==> config.mk <==
export PLATFORM = asap7
export DESIGN_NAME = interrupt_ack_control
export DESIGN_NICKNAME = d
export VERILOG_FILES = /design/src/rtl/interrupt_ack_control.sv
export SDC_FILE = /design/constraint.sdc
export NUM_CORES = 1
export LEC_CHECK = 0
export ABC_AREA = 1
export BUFFER_PORTS_ARGS = -buffer_cell BUFx2_ASAP7_75t_R
export CAP_MARGIN = 20
export CORE_MARGIN = 1.5
export CORE_UTILIZATION = 30
export CORNER = BC
export CTS_CLUSTER_SIZE = 40
export DETAILED_ROUTE_END_ITERATION = 16
export PLACE_DENSITY = 0.54
export RECOVER_POWER = 25
export SYNTH_ARGS = -nofsm -noshare
export SYNTH_HDL_FRONTEND = slang
export SYNTH_SLANG_ARGS = --single-unit
export TNS_END_PERCENT = 20
==> constraint.sdc <==
# times in ps, capacitances in fF
create_clock -name clk -period 540 [get_ports clk]
set_input_delay 135 -clock clk [delete_from_list [all_inputs] [get_ports clk]]
set_output_delay 135 -clock clk [all_outputs]
set_load 0.5 [all_outputs]
==> src/rtl/interrupt_ack_control.sv <==
// interrupt_ack_control: INT request, two-pulse INTA acknowledge and
// OCW2 EOI/rotation sequencer for the 8259A in-service datapath.
module interrupt_ack_control (
  input  logic       clk,
  input  logic       reset,
  input  logic [7:0] highestRequest,
  input  logic [7:0] highestInServ,
  input  logic       inta,
  input  logic       ocw2Strobe,
  input  logic [2:0] ocw2Cmd,
  input  logic [2:0] ocw2Level,
  input  logic       autoEoi,
  input  logic [4:0] vectorBase,
  output logic       intOut,
  output logic       inServSignal,
  output logic [7:0] interrupt,
  output logic [7:0] vectorOut,
  output logic       vectorValid,
  output logic [7:0] endOfInterrupt,
  output logic [2:0] priorityRotate
);

  typedef enum logic {
    IDLE = 1'b0,
    ACK1 = 1'b1
  } state_t;

  // lowest set bit wins if the input is ever not strictly one-hot
  function automatic logic [2:0] enc8(input logic [7:0] v);
    logic [2:0] e;
    e = 3'd0;
    for (int i = 7; i >= 0; i--) begin
      if (v[i]) e = 3'(i);
    end
    return e;
  endfunction

  function automatic logic [7:0] onehot8(input logic [2:0] l);
    return 8'd1 << l;
  endfunction

  // rank 0 is the level just above the lowest-priority level
  function automatic logic [2:0] rank(
    input logic [2:0] l,
    input logic [2:0] rot
  );
    return l - rot - 3'd1;
  endfunction

  state_t     state_q, state_d;
  logic       int_out_q, int_out_d;
  logic       in_serv_q, in_serv_d;
  logic [7:0] interrupt_q, interrupt_d;
  logic [7:0] vector_out_q, vector_out_d;
  logic       vector_valid_q, vector_valid_d;
  logic [7:0] eoi_q, eoi_d;
  logic [2:0] rot_q, rot_d;
  logic       raeoi_q, raeoi_d;
  logic [2:0] ack_level_q, ack_level_d;
  logic       spurious_q, spurious_d;

  logic       req_any;
  logic       isv_any;
  logic [2:0] req_lvl;
  logic [2:0] isv_lvl;
  logic       req_wins;

  logic [7:0] aeoi_mask;
  logic       aeoi_rot_we;
  logic [7:0] ocw_mask;
  logic       ocw_rot_we;
  logic [2:0] ocw_rot_val;
  logic       ocw_raeoi_set;
  logic       ocw_raeoi_clr;

  // request versus in-service comparison under the current rotation
  always_comb begin
    req_any  = |highestRequest;
    isv_any  = |highestInServ;
    req_lvl  = enc8(highestRequest);
    isv_lvl  = enc8(highestInServ);
    req_wins = req_any &&
               (!isv_any ||
                (rank(req_lvl, rot_q) < rank(isv_lvl, rot_q)));
  end

  // acknowledge sequencer: IDLE raises INT, two INTA pulses finish it
  always_comb begin
    state_d        = state_q;
    int_out_d      = 1'b0;
    in_serv_d      = 1'b0;
    interrupt_d    = 8'd0;
    vector_out_d   = vector_out_q;
    vector_valid_d = 1'b0;
    ack_level_d    = ack_level_q;
    spurious_d     = spurious_q;
    aeoi_mask      = 8'd0;
    aeoi_rot_we    = 1'b0;
    unique case (state_q)
      IDLE: begin
        if (inta) begin
          state_d    = ACK1;
          spurious_d = !req_any;
          if (req_any) begin
            ack_level_d = req_lvl;
            in_serv_d   = 1'b1;
            interrupt_d = onehot8(req_lvl);
          end else begin
            ack_level_d = 3'd7;
          end
        end else begin
          int_out_d = req_wins;
        end
      end
      ACK1: begin
        if (inta) begin
          state_d        = IDLE;
          vector_out_d   = {vectorBase, ack_level_q};
          vector_valid_d = 1'b1;
          if (autoEoi && !spurious_q) begin
            aeoi_mask   = onehot8(ack_level_q);
            aeoi_rot_we = raeoi_q;
          end
        end
      end
      default: state_d = IDLE;
    endcase
  end

  // OCW2 command decode, honoured in either sequencer state
  always_comb begin
    ocw_mask      = 8'd0;
    ocw_rot_we    = 1'b0;
    ocw_rot_val   = ocw2Level;
    ocw_raeoi_set = 1'b0;
    ocw_raeoi_clr = 1'b0;
    if (ocw2Strobe) begin
      unique case (ocw2Cmd)
        3'b001: ocw_mask = highestInServ;
        3'b011: ocw_mask = onehot8(ocw2Level);
        3'b101: begin
          ocw_mask    = highestInServ;
          ocw_rot_we  = isv_any;
          ocw_rot_val = isv_lvl;
        end
        3'b111: begin
          ocw_mask   = onehot8(ocw2Level);
          ocw_rot_we = 1'b1;
        end
        3'b110: ocw_rot_we    = 1'b1;
        3'b100: ocw_raeoi_set = 1'b1;
        3'b000: ocw_raeoi_clr = 1'b1;
        default: ;
      endcase
    end
  end

  // merge AEOI and OCW2 effects; an OCW2 rotation beats the AEOI one
  always_comb begin
    eoi_d   = aeoi_mask | ocw_mask;
    rot_d   = rot_q;
    raeoi_d = raeoi_q;
    if (ocw_rot_we) begin
      rot_d = ocw_rot_val;
    end else if (aeoi_rot_we) begin
      rot_d = ack_level_q;
    end
    if (ocw_raeoi_set) begin
      raeoi_d = 1'b1;
    end else if (ocw_raeoi_clr) begin
      raeoi_d = 1'b0;
    end
  end

  // state and registered outputs
  always_ff @(posedge clk) begin
    if (reset) begin
      state_q        <= IDLE;
      int_out_q      <= 1'b0;
      in_serv_q      <= 1'b0;
      interrupt_q    <= 8'd0;
      vector_out_q   <= 8'd0;
      vector_valid_q <= 1'b0;
      eoi_q          <= 8'd0;
      rot_q          <= 3'b111;
      raeoi_q        <= 1'b0;
      ack_level_q    <= 3'd0;
      spurious_q     <= 1'b0;
    end else begin
      state_q        <= state_d;
      int_out_q      <= int_out_d;
      in_serv_q      <= in_serv_d;
      interrupt_q    <= interrupt_d;
      vector_out_q   <= vector_out_d;
      vector_valid_q <= vector_valid_d;
      eoi_q          <= eoi_d;
      rot_q          <= rot_d;
      raeoi_q        <= raeoi_d;
      ack_level_q    <= ack_level_d;
      spurious_q     <= spurious_d;
    end
  end

  assign intOut         = int_out_q;
  assign inServSignal   = in_serv_q;
  assign interrupt      = interrupt_q;
  assign vectorOut      = vector_out_q;
  assign vectorValid    = vector_valid_q;
  assign endOfInterrupt = eoi_q;
  assign priorityRotate = rot_q;

endmodule

==> asap7_excerpts/config.mk <==
# Some lines of asap7/config.mk
# A value set with ?= is a default, which the design's own settings replace.
export DONT_USE_CELLS          = *x1p*_ASAP7* *xp*_ASAP7*
export DONT_USE_CELLS          += SDF* ICG*
export PLACE_DENSITY ?= 0.60
export MIN_ROUTING_LAYER       ?= M2
export MIN_CLK_ROUTING_LAYER   ?= M4
export MAX_ROUTING_LAYER       ?= M7
==> asap7_excerpts/tech.lef <==
# Some lines of asap7/lef/asap7_tech_1x_201209.lef
LAYER M1
  TYPE ROUTING ;
  DIRECTION VERTICAL ;
  PITCH 0.036 ;
  WIDTH 0.018 ;
END M1
LAYER M2
  TYPE ROUTING ;
  DIRECTION HORIZONTAL ;
  WIDTH 0.018 ;
  PITCH 0.045 0.036 ;
END M2
LAYER M3
  TYPE ROUTING ;
  DIRECTION VERTICAL ;
  PITCH 0.036 ;
  WIDTH 0.018 ;
END M3
LAYER M4
  TYPE ROUTING ;
  DIRECTION HORIZONTAL ;
  PITCH 0.048 ;
  WIDTH 0.024 ;
END M4
LAYER M5
  TYPE ROUTING ;
  DIRECTION VERTICAL ;
  PITCH 0.048 ;
  WIDTH 0.024 ;
END M5
LAYER M6
  TYPE ROUTING ;
  DIRECTION HORIZONTAL ;
  PITCH 0.064 ;
  WIDTH 0.032 ;
END M6
LAYER M7
  TYPE ROUTING ;
  DIRECTION VERTICAL ;
  PITCH 0.064 ;
  WIDTH 0.032 ;
  TYPE ROUTING ;
  DIRECTION VERTICAL ;
END M7
# Some lines of asap7/lef/asap7sc7p5t_28_R_1x_220121a.lef
SITE asap7sc7p5t
  CLASS CORE ;
  SIZE 0.054 BY 0.270 ;
END asap7sc7p5t
==> asap7_excerpts/setRC.tcl <==
# Some lines of asap7/setRC.tcl
# kohm/um and fF/um, for estimates until the routed wires are extracted.
set_layer_rc -layer M2 -resistance 4.62311E-02 -capacitance 1.84542E-01
set_layer_rc -layer M3 -resistance 3.63251E-02 -capacitance 1.53955E-01
set_layer_rc -layer M4 -resistance 2.03083E-02 -capacitance 1.89434E-01
set_layer_rc -layer M5 -resistance 1.93005E-02 -capacitance 1.71593E-01
set_layer_rc -layer M6 -resistance 1.18619E-02 -capacitance 1.76146E-01
set_layer_rc -layer M7 -resistance 1.25311E-02 -capacitance 1.47030E-01
set_wire_rc -signal -resistance 3.23151E-02 -capacitance 1.73323E-01
set_wire_rc -clock -resistance 5.13971E-02 -capacitance 1.44549E-01
==> asap7_excerpts/cells.lib <==
/* Parts of the Liberty data used for synthesis and timing (excerpt, values as in the source). It
   holds, for a selection of cell families, the type with the most instances after synthesis of run
   1. It also covers part of the worst setup path after layout of run 1. Delay tables are given for
   some arcs of that path, cut to the rows and columns near its slews and loads. Where several
   tables fit an arc's edges, the slowest sets its delay; tables that set no delay on this path are
   left out. Units and nominal conditions, the same in each file, are given once. Everything else is
   left out. */
/* asap7/lib/NLDM/asap7sc7p5t_AO_RVT_FF_nldm_211120.lib.gz */
library (asap7sc7p5t_AO_RVT_FF_nldm_211120) {
  delay_model : table_lookup;
  capacitive_load_unit (1,ff);
  leakage_power_unit : "1pW";
  time_unit : "1ps";
  voltage_unit : "1V";
  input_threshold_pct_fall : 50;
  input_threshold_pct_rise : 50;
  nom_temperature : 0;
  nom_voltage : 0.77;
  output_threshold_pct_fall : 50;
  output_threshold_pct_rise : 50;
  slew_lower_threshold_pct_fall : 10;
  slew_lower_threshold_pct_rise : 10;
  slew_upper_threshold_pct_fall : 90;
  slew_upper_threshold_pct_rise : 90;
  operating_conditions (PVT_0P77V_0C) {
    process : 1;
    temperature : 0;
    voltage : 0.77;
  }
  lu_table_template (delay_template_7x7_x1) {
    variable_1 : input_net_transition;
    variable_2 : total_output_net_capacitance;
  }
  cell (AOI21x1_ASAP7_75t_R) {
    area : 0.11664;
    pin (Y) {
      direction : output;
      function : "(!A1 * !B) + (!A2 * !B)";
      max_capacitance : 23.04;
      timing () {
        related_pin : "B";
        timing_sense : negative_unate;
        timing_type : combinational;
        when : "(A1 * !A2)";
        cell_rise (delay_template_7x7_x1) {
          index_1 ("10, 20, 40");
          index_2 ("0.36, 0.72, 1.44, 2.88");
          values ( \
            "8.05003, 9.04459, 10.9626, 14.6989", \
            "10.1169, 11.4443, 13.8547, 17.8818", \
            "12.9424, 14.6526, 17.8209, 23.0963" \
          );
        }
      }
    }
    pin (A1) {
      direction : input;
      capacitance : 1.23979;
    }
    pin (A2) {
      direction : input;
      capacitance : 1.08977;
    }
    pin (B) {
      direction : input;
      capacitance : 1.24162;
    }
  }
}
/* asap7/lib/NLDM/asap7sc7p5t_INVBUF_RVT_FF_nldm_220122.lib.gz */
library (asap7sc7p5t_INVBUF_RVT_FF_nldm_211120) {
  cell (INVx1_ASAP7_75t_R) {
    area : 0.04374;
    leakage_power () {
      value : 32.6162;
    }
    pin (Y) {
      direction : output;
      function : "!A";
      max_capacitance : 46.08;
    }
    pin (A) {
      direction : input;
      capacitance : 0.683716;
    }
  }
}
/* asap7/lib/NLDM/asap7sc7p5t_OA_RVT_FF_nldm_211120.lib.gz */
library (asap7sc7p5t_OA_RVT_FF_nldm_211120) {
  lu_table_template (delay_template_7x7_x1) {
    variable_1 : input_net_transition;
    variable_2 : total_output_net_capacitance;
  }
  cell (OA21x2_ASAP7_75t_R) {
    area : 0.10206;
    leakage_power () {
      value : 118.393;
    }
    pin (Y) {
      direction : output;
      function : "(A1 * B) + (A2 * B)";
      max_capacitance : 92.16;
    }
    pin (A1) {
      direction : input;
      capacitance : 0.618357;
    }
    pin (A2) {
      direction : input;
      capacitance : 0.64849;
    }
    pin (B) {
      direction : input;
      capacitance : 0.636321;
    }
  }
  cell (OAI21x1_ASAP7_75t_R) {
    area : 0.11664;
    pin (Y) {
      direction : output;
      function : "(!A1 * !A2) + (!B)";
      max_capacitance : 46.08;
      timing () {
        related_pin : "A2";
        timing_sense : negative_unate;
        timing_type : combinational;
        cell_fall (delay_template_7x7_x1) {
          index_1 ("10, 20");
          index_2 ("0.72, 1.44");
          values ( \
            "7.03989, 8.62288", \
            "8.36556, 10.1542" \
          );
        }
      }
    }
    pin (A1) {
      direction : input;
      capacitance : 1.23921;
    }
    pin (A2) {
      direction : input;
      capacitance : 1.07892;
    }
    pin (B) {
      direction : input;
      capacitance : 1.37889;
    }
  }
}
/* asap7/lib/NLDM/asap7sc7p5t_SIMPLE_RVT_FF_nldm_211120.lib.gz */
library (asap7sc7p5t_SIMPLE_RVT_FF_nldm_250407) {
  lu_table_template (delay_template_7x7) {
    variable_1 : input_net_transition;
    variable_2 : total_output_net_capacitance;
  }
  cell (AND2x2_ASAP7_75t_R) {
    area : 0.08748;
    cell_leakage_power : 91.3895;
    leakage_power () {
      value : 91.3895;
    }
    pin (Y) {
      direction : output;
      function : "(A * B)";
      max_capacitance : 92.16;
    }
    pin (A) {
      direction : input;
      capacitance : 0.565527;
    }
    pin (B) {
      direction : input;
      capacitance : 0.577011;
    }
  }
  cell (AND3x1_ASAP7_75t_R) {
    area : 0.08748;
    pin (Y) {
      direction : output;
      function : "(A * B * C)";
      max_capacitance : 46.08;
      timing () {
        related_pin : "A";
        timing_sense : positive_unate;
        timing_type : combinational;
        cell_rise (delay_template_7x7) {
          index_1 ("5, 10");
          index_2 ("2.88, 5.76");
          values ( \
            "23.0903, 31.0843", \
            "24.3472, 32.3537" \
          );
        }
      }
    }
    pin (A) {
      direction : input;
      capacitance : 0.653322;
    }
    pin (B) {
      direction : input;
      capacitance : 0.612447;
    }
    pin (C) {
      direction : input;
      capacitance : 0.645417;
    }
  }
  cell (FAx1_ASAP7_75t_R) {
    area : 0.20412;
    pin (CON) {
      direction : output;
      function : "(!A * !B) + (!A * !CI) + (!B * !CI)";
      max_capacitance : 46.08;
    }
    pin (SN) {
      direction : output;
      function : "(A * B * !CI) + (A * !B * CI) + (!A * B * CI) + (!A * !B * !CI)";
      max_capacitance : 46.08;
      timing () {
        related_pin : "B";
        timing_sense : positive_unate;
        timing_type : combinational;
        when : "(!A * CI)";
        cell_fall (delay_template_7x7) {
          index_1 ("5, 10, 20");
          index_2 ("1.44, 2.88, 5.76");
          values ( \
            "35.2077, 53.072, 88.2657", \
            "36.5802, 54.5155, 89.7752", \
            "39.5261, 57.5141, 92.8292" \
          );
        }
      }
    }
    pin (A) {
      direction : input;
      capacitance : 2.04328;
    }
    pin (B) {
      direction : input;
      capacitance : 2.24198;
    }
    pin (CI) {
      direction : input;
      capacitance : 1.65129;
    }
  }
  cell (NAND2x1_ASAP7_75t_R) {
    area : 0.08748;
    pin (Y) {
      direction : output;
      function : "(!A) + (!B)";
      max_capacitance : 46.08;
      timing () {
        related_pin : "A";
        timing_sense : negative_unate;
        timing_type : combinational;
        cell_rise (delay_template_7x7) {
          index_1 ("10, 20, 40, 80");
          index_2 ("0.72, 1.44, 2.88");
          values ( \
            "9.39398, 11.4082, 15.3268", \
            "12.2943, 14.6909, 18.764", \
            "16.4925, 19.5726, 24.8797", \
            "22.6271, 26.6672, 33.6571" \
          );
        }
      }
    }
    pin (A) {
      direction : input;
      capacitance : 1.07898;
    }
    pin (B) {
      direction : input;
      capacitance : 1.08055;
    }
  }
  cell (NOR2x1_ASAP7_75t_R) {
    area : 0.08748;
    cell_leakage_power : 45.8729;
    leakage_power () {
      value : 45.8729;
    }
    pin (Y) {
      direction : output;
      function : "(!A * !B)";
      max_capacitance : 46.08;
    }
    pin (A) {
      direction : input;
      capacitance : 1.08944;
    }
    pin (B) {
      direction : input;
      capacitance : 1.10419;
    }
  }
}
/* asap7/lib/NLDM/asap7sc7p5t_SEQ_RVT_FF_nldm_220123.lib */
library (asap7sc7p5t_SEQ_RVT_FF_nldm_220123) {
  cell (DFFHQNx1_ASAP7_75t_R) {
    area : 0.2916;
    leakage_power () {
      value : 150.698;
    }
    pin (QN) {
      direction : output;
      function : "IQN";
      max_capacitance : 46.08;
    }
    pin (CLK) {
      direction : input;
      capacitance : 0.52201;
    }
    pin (D) {
      direction : input;
      capacitance : 0.62135;
    }
    ff (IQN,IQNN) {
      clocked_on : "CLK";
      next_state : "!D";
    }
  }
}
=== Word level (Yosys, flattened, before mapping) ===
Index checks and enable logic that the tools add are counted.

* $add $sub $neg: 4
* Order comparisons: 1
* Eq/ne operators: 6
* Shifts and indexed selects: 3
* Mux-type cells: 41
* Bitwise gates (word level): 4
* Reductions and logical operators: 20

{| class="wikitable"
|+ Operator list
! operator !! count
|-
| $mux 3 || 21
|-
| $mux 8 || 4
|-
| $shl 1x3->8 const A || 3
|-
| $pmux 8 s2 || 1
|-
| $reduce_or 8->1 || 2
|-
| $mux 1 || 13
|-
| $eq 3x3->1 const B || 4
|-
| $or 8x8->8 || 1
|-
| $reduce_or 2->1 || 4
|-
| $reduce_or 3->1 || 2
|-
| $sub 3x1->3 const B || 2
|-
| $sub 3x3->3 || 2
|-
| $pmux 1 s2 || 2
|-
| $reduce_and 2->1 || 2
|-
| $reduce_bool 2->1 || 2
|-
| $reduce_or 4->1 || 1
|-
| $eq 3x1->1 const B || 1
|-
| $eq 3x2->1 const B || 1
|-
| $logic_not 1->1 || 3
|-
| $logic_not 3->1 || 1
|-
| $lt 3x3->1 || 1
|-
| $not 1->1 || 3
|-
| $logic_and 1x1->1 || 2
|-
| $logic_or 1x1->1 || 1
|}

* Register bits: 36
* Input port bits: 32
* Output and inout port bits: 30
* Word-level logic and storage cells: 90

=== Longest topological paths before layout ===
Gate-level depths: netlist of run 1.

* Depth after elaboration: 13
* Gate-level depth with buffers: 14
* Gate-level depth less buffers: 14

=== Worst setup path before layout of run 1 ===
OpenSTA, ideal clock, no wires.

* Path kind: input port to flip-flop
* Start: in highestRequest[6]
* End: reg int_out_q, in the netlist intOut
* Library setup time: 15.2 ps
* Data arrival time: 309.3 ps
* Data required time: 524.8 ps
* Path slack: 215.5 ps
* Stages on the path: 11
* Path buffers: 0
* Cells stage by stage: INVx1 > NAND2x1 > AO21x1 > AND3x1 > INVx2 > FAx1 > NAND2x1 > OAI21x1 > AOI21x1 > OAI21x1 > AOI21x1

* Cells in the longest elaborated chain, start to end: 12
* Elaborated cells between the ends (all ways): 13
* Those cells by class: add/sub: 2; order compare: 1; mux: 7; reduce/logical: 3

{| class="wikitable"
|+ Ends and longest elaborated chain
! what !! RTL line !! source
|-
| from (decl) || 6 || <nowiki>input logic [7:0] highestRequest,</nowiki>
|-
| $mux 3 (7 in series) || 33 || <nowiki>if (v[i]) e = 3'(i);</nowiki>
|-
| $sub 3x3->3 || 47 || <nowiki>return l - rot - 3'd1;</nowiki>
|-
| $sub 3x1->3 || 47 ||
|-
| $lt 3x3->1 || 84 || <nowiki>(rank(req_lvl, rot_q) < rank(isv_lvl, rot_q)));</nowiki>
|-
| $logic_or 1x1->1 || 83 || <nowiki>(!isv_any ||</nowiki>
|-
| $logic_and 1x1->1 * || 82 || <nowiki>req_wins = req_any &&</nowiki>
|-
| to (signal assigned) || 191 || <nowiki>int_out_q <= int_out_d;</nowiki>
|-
| to (decl) || 51 || <nowiki>logic int_out_q, int_out_d;</nowiki>
|}

Mark *: on every way between the ends. The rest lies on a longest branch, timed or not.
A chain may end at the register's enable or synchronous reset.

=== Final worst setup path of run 1 ===
* Start: in highestRequest[7]
* End: reg int_out_q, in the netlist intOut

* Cells in the longest elaborated chain, start to end: 13
* Elaborated cells between the ends (all ways): 14
* Those cells by class: add/sub: 2; order compare: 1; mux: 8; reduce/logical: 3

{| class="wikitable"
|+ Ends and longest elaborated chain
! what !! RTL line
|-
| $mux 3 (8 in series) || 33
|-
| $sub 3x3->3 || 47
|-
| $sub 3x1->3 || 47
|-
| $lt 3x3->1 || 84
|-
| $logic_or 1x1->1 || 83
|-
| $logic_and 1x1->1 * || 82
|}

Marks and branches as above.

=== Use of the excerpt's cells after synthesis of run 1 ===
{| class="wikitable"
|+ Instances and area
! library cell !! count !! area (um^2)
|-
| INVx1 || 63 || 2.756
|-
| DFFHQNx1 || 36 || 10.498
|-
| OA21x2 || 23 || 2.347
|-
| AND2x2 || 18 || 1.575
|-
| NOR2x1 || 16 || 1.400
|-
| NAND2x1 || 12 || 1.050
|-
| AND3x1 || 11 || 0.962
|-
| OAI21x1 || 9 || 1.050
|-
| AOI21x1 || 6 || 0.700
|-
| FAx1 || 2 || 0.408
|-
| types not in the excerpt (20) || 65 || 7.392
|-
| all cells || 261 || 30.137
|}

=== Worst setup path after layout of run 1, arc by arc ===
With extracted wires. A load is pins plus wire; the timer also models wire resistance, so a delay can differ from the table's value at that load.

* Path kind: input port to flip-flop
* Input arrival: 135.0 ps

{| class="wikitable"
|+ Arc by arc
! library cell !! pins !! edges !! input wire delay (ps) !! input transition (ps) !! fanout !! output load (fF) !! arc delay (ps)
|-
| BUFx2 || A to Y || rise to rise || 0.0 || 0.1 || 2 || 1.40 || 11.2
|-
| INVx1 || A to Y || rise to fall || 0.0 || 7.4 || 2 || 1.79 || 7.9
|-
| NAND2x1 || A to Y || fall to rise || 0.2 || 11.1 || 2 || 1.31 || 11.4
|-
| AO21x1 || A1 to Y || rise to rise || 0.1 || 13.5 || 1 || 0.75 || 13.8
|-
| AND3x1 || A to Y || rise to rise || 0.1 || 8.1 || 3 || 3.32 || 25.0
|-
| INVx2 || A to Y || rise to fall || 0.3 || 24.7 || 4 || 5.67 || 14.8
|-
| FAx1 || B to SN || fall to fall || 0.4 || 19.6 || 2 || 2.37 || 50.7
|-
| NAND2x1 || A to Y || fall to rise || 0.2 || 51.2 || 1 || 1.46 || 21.6
|-
| OAI21x1 || B to Y || rise to fall || 0.1 || 23.1 || 1 || 1.35 || 11.9
|-
| AOI21x1 || B to Y || fall to rise || 0.1 || 14.1 || 1 || 1.17 || 11.3
|-
| OAI21x1 || A2 to Y || rise to fall || 0.1 || 13.7 || 1 || 1.23 || 8.7
|-
| AOI21x1 || A2 to Y || fall to rise || 0.1 || 11.7 || 1 || 0.70 || 9.0
|}

* Data arrival time: 334.0 ps
* Data required time: 568.4 ps
* Path slack: 234.4 ps

==> metrics.csv, run 1 <==
metric,value,unit
crit-path cells,BUFx2 > INVx1 > NAND2x1 > AO21x1 > AND3x1 > INVx2 > FAx1 > NAND2x1 > OAI21x1 > AOI21x1 > OAI21x1 > AOI21x1,
initial core utilization,0.310,
CTS Hold Bufs,0,
CTS tree,done,
share of the synthesized area in the top cell type,0.348,
"FFs w/ async S/R, synth",0,
clk slew on worst S/H paths,24,ps
row count,36,
clock latency on the worst-skew pair,38,ps
CTS max path bufs,2,
H-tree depth,2,
unrepaired setup endpoints after global routing,no,
Power Density,5870,nW/um^2
First-pass DRT Iterations,2,
#FFs+latches synth,36,
share of cells above drive strength 1,0.404,
Synth Warn #,1,
number of port buffers,61,
vias in the first global route,2179,
Via density,5.52,
Crit path largest cell delay,51,ps
Layout area overhead,22.2,%
Vert. Die Dim,13.0,microns
Num Clock Sinks,36,
grt total ovfl,0,
skew final,2.85,ps
M2 GRT Util,0.102,
largest family of logic cells by synthesized area,simple AND/OR/NAND/NOR gates,
Vias,2187,
Worst-Margin Slew,107,ps
busiest layer in global routing,M2,
syn_area_per_cell,0.115,sq um
Post-Syn Instances,261,
status,finished clean,
CTS Root Buffer Type,BUFx2,
first-pass GRT wire length,985,microns
worst hold margin,41.4,ps
most area-consuming cells after synthesis,"DFFHQNx1, INVx1, OA21x2",
Fin. Hold Viols,0,
fin crit share,0.566,
XOR/XNOR share of the synthesized area,0.0213,
Iter 0 DRT Violations,67,
n_diodes,0,
M4 Use GR,0.0133,
post-cts sizing count,0,
relative slew slack,0.666,
fin. max-slew vios,0,
post-synthesis compound-gate area fraction,0.237,
placed cells,389,
Power Total,216,uW
Finished Core Util,0.379,
Crit path required time,568,ps
Max Cap Violations,0,
Total Wirelength,620,microns
GP Congestion,0.519,
Total GRT Usage,0.0455,
Die X,13.0,microns
maximum vdd drop,1290,uV
DIE AREA,170,sq um
per-cell routed wire length,1.57,microns
Hold Crit Class,flip-flop to flip-flop,
Highest Clock Rate,3.27,GHz
fin nets,358,
Final Non-Filler Cells,396,
Post-Syn Area,30.1,sq um
crit path kind,input pin to flip-flop,
Leak Pwr,0.0224,uW
CTS buffer count,5,
Final Setup Violations,0,
WP buf/inv,3,
# DRC,0,
CP max stage cell,FAx1,
Core ar.,97.1,sq um
fill cell count,536,
crit path max fanout,4,
fraction of the mapped netlist area in simple logic gates,0.258,
largest net degree at the start of global routing,22,
"Net Count, Synth",295,
Setup TNS,0,ps
Final HPWL DP,513,microns
leading area contributor after synthesis,DFFHQNx1,
Final ANT Viol Nets,0,
crit path capture type,flip-flop,
adder-cell share of the synthesized area,0.0135,
post-route minimum period,306,ps
dominant synthesized flop cell,DFFHQNx1,
I/O Pins,62,
Post-CTS Setup Bufs,0,
CP arrival,334,ps
Critical Path Source Type,input pin,
sequential cell area fraction in the yosys report,0.348,
"Distinct cells, synth",30,
Worst path top cell family by delay,simple AND/OR/NAND/NOR gates,
GR Util M3,0.0846,
[synth_stat cells, types with 3 or more instances]
library cell and instances:
OA21x2 23, AND3x1 11, AOI21x1 6, NAND2x2 5, INVx1 63, OAI21x1 9
AO32x1 8, AND4x1 9, AO21x1 14, NAND2x1 12, NOR2x1 16, INVx2 4
BUFx2 3, NOR2x2 3, DFFHQNx1 36, AND2x2 18, XOR2x2 4
[registers in the layout, indices dropped and copies added, names as in the netlist]
register	cells
priorityRotate	3
state_q	1
spurious_q	1
vectorOut	8
interrupt	8
endOfInterrupt	8
ack_level_q	3
intOut	1
vectorValid	1
raeoi_q	1
inServSignal	1
[worst paths after layout]
check | from | to | slack (ps) | cells after the start
min | spurious_q | spurious_q | 41 | 1
min reg2reg | spurious_q | spurious_q | 41 | 1
max | highestRequest[7] | intOut | 234 | 12
max reg2reg | priorityRotate[0] | intOut | 340 | 7
[area by class of cell]
cell class / instances / area [sq um] / share of cell area
multi-input cells: 150 / 16.0 / 0.433
flip-flops and latches: 36 / 10.5 / 0.285
repair buffers: 61 / 4.45 / 0.121
inverters: 70 / 3.24 / 0.0879
well taps: 72 / 2.10 / 0.0570
clock buffers: 7 / 0.598 / 0.0162
[cell usage in the layout (no fill, tap or decap), drive strengths merged]
cell / count
INV: 70
FA: 2
NAND3: 1
AND4: 9
OR4: 1
AO21: 14
AND2: 19
BUF: 68
AO32: 8
AOI221: 2
OA211: 1
OR3: 1
OA21: 23
AOI211: 2
AOI21: 6
XOR2: 4
OAI21: 9
NAND2: 17
DFFHQN: 36
AND3: 12
NOR2: 19
[stage by stage]
stage,cell area (sq um),setup slack (ps)
finish,36.8,234
global route,36.8,227
CTS,36.8,236
detailed placement,36.2,191
global placement,36.2,196
floorplan,30.1,216
[power breakdown]
group	internal, uW	switching [uW]	leakage (uW)
clock	21.4	33.3	0.000391
combinational	24.1	28.2	0.0162
sequential	106	3.06	0.00579
[routing by layer]
layer | up-vias | routed length (microns)
M1 | 950 | -
M2 | 1097 | 260
M3 | 101 | 273
M4 | 39 | 39
M5 | 0 | 47
M6 | 0 | 0
M7 | - | 0
[cells by family (layout without fill, tap and decap cells)]
logic type,after synthesis,in the layout
xor gates and xnor gates,4,4
adders and majority gates,2,2
DFF,36,36
buffers and inverters,75,138
and+or+nand+nor,79,79
AOI/OAI and AO/OA,65,65
Power figures use the tool's default switching activity.
==> run 2, diff against run 1 <==
Settings changed: ABC_AREA 1 to 0, PLACE_DENSITY 0.54 to 0.56.
Clock period 540 ps to 270 ps, I/O delays scaled along.
==> run 2 against run 1 <==
  * Final cell count fell by 2.5%
  * First-iteration DRC count rose by 27%
  * Clock power rose by 100%
  * Worst hold slack improved by 1.4 ps
  * Sequential share of layout area rose by 0.26 points
  * Via count rose by 4.8%
  * Critical path depth fell by 2
  * Synthesized area fell by 7.5%
  * Clock-buffer cell count did not move
==> metrics.csv, run 2 <==
metric,value,unit
CP arrival,273,ps
"Distinct cells, synth",28,
Leak Pwr,0.0219,uW
Sw Ratio,0.286,
share of cells above drive strength 1,0.427,
row count,35,
Worst-Margin Slew,84.7,ps
initial core utilization,0.307,
Clock Power Share,0.256,
Post-Syn Instances,233,
GR Util M3,0.0907,
Total Wirelength,642,microns
"most common cell after layout, fill and taps aside",BUFx2,
largest net degree at the start of global routing,20,
Comb pwr share,0.237,
DIE AREA,160,sq um
Post-CTS Setup Bufs,0,
I/O Pins,62,
busiest layer in global routing,M2,
most numerous cell in the Yosys netlist,INVx1,
clock latency on the worst-skew pair,37,ps
grt total ovfl,0,
GP Congestion,0.553,
Vias,2292,
"FFs w/ async S/R, synth",0,
Num Clock Sinks,36,
Vert. Die Dim,12.6,microns
Final Setup Violations,0,
maximum vdd drop,2460,uV
Final Non-Filler Cells,386,
crit path max fanout,5,
unrepaired setup endpoints after global routing,no,
Fin. Hold Viols,0,
crit path capture type,flip-flop,
Post-Syn Area,27.9,sq um
Hold Crit Class,input pin to flip-flop,
post-route minimum period,245,ps
Via density,5.94,
number of port buffers,61,
Total GRT Usage,0.0498,
reg2reg path depth,7,
Crit path required time,298,ps
Core ar.,90.8,sq um
Layout area overhead,30.9,%
CTS Hold Bufs,0,
share of the synthesized area in the top cell type,0.377,
first-pass GRT wire length,1.05,mm
Max Cap Violations,0,
worst hold margin,42.8,ps
most frequent cells after synthesis,"INVx1, DFFHQNx1, AND2x2, AO32x1, AND3x1",
CTS max path bufs,2,
H-tree depth,2,
Sw Pwr,124,uW
syn_area_per_cell,0.120,sq um
Power Density,11800,nW/um^2
M2 GRT Util,0.107,
Power Total,431,uW
vias in the first global route,2260,
"commonest cells after routing, fill and taps aside","BUFx2, INVx1, DFFHQNx1",
skew final,2.17,ps
Final ANT Viol Nets,0,
n_diodes,0,
placed cells,379,
# DRC,0,
fin. max-slew vios,0,
dominant synthesized flop cell,DFFHQNx1,
CTS buffer count,5,
Highest Clock Rate,4.08,GHz
Synth Warn #,1,
crit path kind,input pin to flip-flop,
status,finished clean,
"reg-to-reg slack, setup",54,ps
First-pass DRT Iterations,2,
Critical Path Source Type,input pin,
CTS tree,done,
CTS Root Buffer Type,BUFx2,
per-cell routed wire length,1.66,microns
fin nets,350,
P_int,308,uW
Hold Crit Depth,2,
Iter 0 DRT Violations,85,
fin crit share,0.908,
fill cell count,507,
clk slew on worst S/H paths,25,ps
Final HPWL DP,529,microns
Die X,12.6,microns
sequential cell area fraction in the yosys report,0.377,
#FFs+latches synth,36,
Seq pwr share,0.507,
leading area contributor after synthesis,DFFHQNx1,
M4 Use GR,0.0233,
relative slew slack,0.735,
"Net Count, Synth",267,
most area-consuming cells after synthesis,"DFFHQNx1, INVx1, AO32x1",
post-cts sizing count,0,
[run 2: cell types whose count changed after synthesis, moves of 5 or more]
cell / change
INVx1: -8
NOR2x1: -5
AOI21x1: -6
OR3x1: +10
OAI21x1: -9
AO32x1: +9
NAND2x2: -5
OA211x2: +10
OA21x2: -21
[run 2: worst max-delay path: stages]
cell and delay [ps]:
BUFx2 18, INVx8 7, AND3x1 21, AOI221x1 16, OR2x2 22, FAx1 37
AND2x2 23, OR4x1 25, AO32x1 25, AOI211x1 11
[run 2: cell type report]
cell class	count	area, sq um	area share
clock buffer	7	0.598	0.0164
inverter	55	2.57	0.0703
multi-input combinational	137	14.6	0.400
sequential	36	10.5	0.288
tap	70	2.04	0.0559
timing repair buffer	81	6.18	0.169
[run 2: kinds of logic (layout without fill, tap and decap cells)]
| logic type | count (synthesis) | count (layout) | synth area share |
|---|---|---|---|
| AOI/OAI and AO/OA | 53 | 53 | 0.231 |
| xor gates and xnor gates | 4 | 4 | 0.0230 |
| adders and majority gates | 2 | 2 | 0.0146 |
| buffers and inverters | 60 | 143 | 0.0994 |
| DFF | 36 | 36 | 0.377 |
| and+or+nand+nor | 78 | 78 | 0.256 |
[run 2: power groups by stage]
stage / Clock (uW) / Combinational [uW] / Sequential, uW
after floorplan: 0 / 66.2 / 225
after global placement: 0 / 103 / 227
after detailed placement: 0 / 103 / 227
after CTS: 113 / 103 / 219
after global routing: 120 / 108 / 220
final: 110 / 102 / 219
[run 2: worst paths after layout]
path                                   startpoint           end
worst min-delay path            highestRequest[1]  interrupt[1]
worst min register to register         spurious_q    spurious_q
worst max register to register  priorityRotate[0]        intOut
worst max-delay path            highestRequest[0]        intOut
[run 2: layer usage]
metal | wire length [microns] | vias to the layer above
M1 | - | 967
M2 | 261 | 1156
M3 | 283 | 124
M4 | 53 | 45
M5 | 43 | 0
M6 | 0 | 0
M7 | 0 | -
[run 2: metrics by stage]
step	setup TNS (ps)	utilization	area, sq um	worst slack (ps)
detailed placement	-15.4	0.395	35.9	-15.4
floorplan	-0.394	-	28.0	-0.394
finish	0	0.402	36.5	24.8
CTS	0	0.402	36.5	26.9
global placement	-11.9	0.395	35.9	-11.9
global route	0	0.402	36.5	19.0
==> run 3, diff against run 2 <==
Settings changed: CORE_ASPECT_RATIO set to 0.8, GPL_TIMING_DRIVEN set to 0.
==> run 3 against run 2 <==
  * Power is 5.8% higher
  * Setup slack worse by 6.1 ps
  * Routed wire length is 0.16% higher
  * Largest power group unchanged
  * Final area is 3.7% lower
  * Final cell count is 6.0% lower
  * Sequential power hardly changed
  * First-iteration DRC count is 2.4% lower
==> metrics.csv, run 3 (synthesis gave the netlist of run 2 again) <==
metric,value,unit
Final ANT Viol Nets,0,
vias in the first global route,2081,
"commonest cells after routing, fill and taps aside","BUFx2, INVx1, DFFHQNx1",
Fin. Hold Viols,0,
fill cell count,491,
Layout area overhead,26.0,%
number of port buffers,59,
Comb pwr share,0.213,
fin. max-slew vios,0,
Hold Crit Class,input pin to flip-flop,
Sw Pwr,122,uW
placed cells,354,
P_int,335,uW
final instance area,35.1,sq um
Iter 0 DRT Violations,83,
I/O Pins,62,
Die X,13.8,microns
Final Non-Filler Cells,363,
first-pass GRT wire length,1.02,mm
post-route minimum period,251,ps
DIE AREA,160,sq um
# DRC,0,
Crit path required time,301,ps
Vias,2278,
GP Congestion,0.503,
Critical Path Source Type,input pin,
Worst-Margin Slew,42.9,ps
Via density,6.28,
Power Total,457,uW
Core ar.,89.9,sq um
Final Setup Violations,0,
initial core utilization,0.310,
Post-CTS Setup Bufs,0,
crit path kind,input pin to flip-flop,
relative slew slack,0.866,
Num Clock Sinks,36,
CTS tree,done,
Clock Power Share,0.308,
crit path capture type,flip-flop,
Multi-input gate area,14.6,sq um
CTS Hold Bufs,0,
CTS buffer count,5,
worst hold margin,39.5,ps
Max Cap Violations,0,
per-cell routed wire length,1.77,microns
largest net degree at the start of global routing,11,
CTS Root Buffer Type,BUFx4,
fin nets,335,
Finished Core Util,0.391,
"most common cell after layout, fill and taps aside",BUFx2,
FF/Latch Area,10.5,sq um
Sw Ratio,0.267,
row count,31,
clock latency on the worst-skew pair,40,ps
Total Wirelength,643,microns
grt total ovfl,0,
Vert. Die Dim,11.6,microns
unrepaired setup endpoints after global routing,no,
Leak Pwr,0.0210,uW
Power Density,13000,nW/um^2
maximum vdd drop,2890,uV
Highest Clock Rate,3.98,GHz
post-place instance area,34.1,sq um
First-pass DRT Iterations,4,
crit path max fanout,5,
share of cells above drive strength 1,0.399,
status,finished clean,
clk slew on worst S/H paths,17,ps
skew final,1.45,ps
CTS max path bufs,2,
post-cts sizing count,0,
Seq pwr share,0.478,
Final HPWL DP,527,microns
Total GRT Usage,0.0486,
n_diodes,0,
fin crit share,0.931,
CP arrival,282,ps
H-tree depth,2,
==> run 3: metrics by stage <==
step                setup TNS (ps)  setup WS, ps
finish                           0          18.7
global route                     0          12.7
CTS                              0          8.12
detailed placement           -37.0         -37.0
global placement             -36.6         -36.6
floorplan                   -0.394        -0.394
==> run 3: final cells by class <==
| type | count | share of cell area |
|---|---|---|
| clock buffer | 7 | 0.0232 |
| tap | 62 | 0.0515 |
| timing repair buffer | 61 | 0.127 |
| inverter | 55 | 0.0730 |
| sequential | 36 | 0.299 |
| multi-input combinational | 137 | 0.416 |
| buffer | 5 | 0.0104 |
==> run 3: metal layers <==
metal,vias to the layer above,track usage,wire length (microns)
M2,1172,0.116,293
M3,130,0.0790,255
M5,0,0.0209,34
M1,936,-,-
M7,-,0,0
M6,0,0,0
M4,40,0.0237,59
==> run 3: power groups by stage <==
stage	clock [uW]	sequential (uW)	combinational, uW
after CTS	143	218	96.7
after detailed placement	0	226	96.3
after global placement	0	226	95.9
after floorplan	0	225	66.2
final	141	218	97.4
after global routing	149	219	103
==> run 3: worst max-delay path, stage by stage <==
cell      delay, ps
BUFx2            20
INVx8             8
AND3x1           21
AOI221x1         20
OR2x2            24
FAx1             37
AND2x2           23
OR4x1            25
AO32x1           25
AOI211x1         11
==> run 3: worst paths after layout <==
path,startpoint,endpoint,slack (ps),cells past startpoint
min,highestRequest[2],interrupt[2],39,2
min reg2reg,spurious_q,spurious_q,49,1
max,highestRequest[0],intOut,19,10
max reg2reg,priorityRotate[0],intOut,55,7
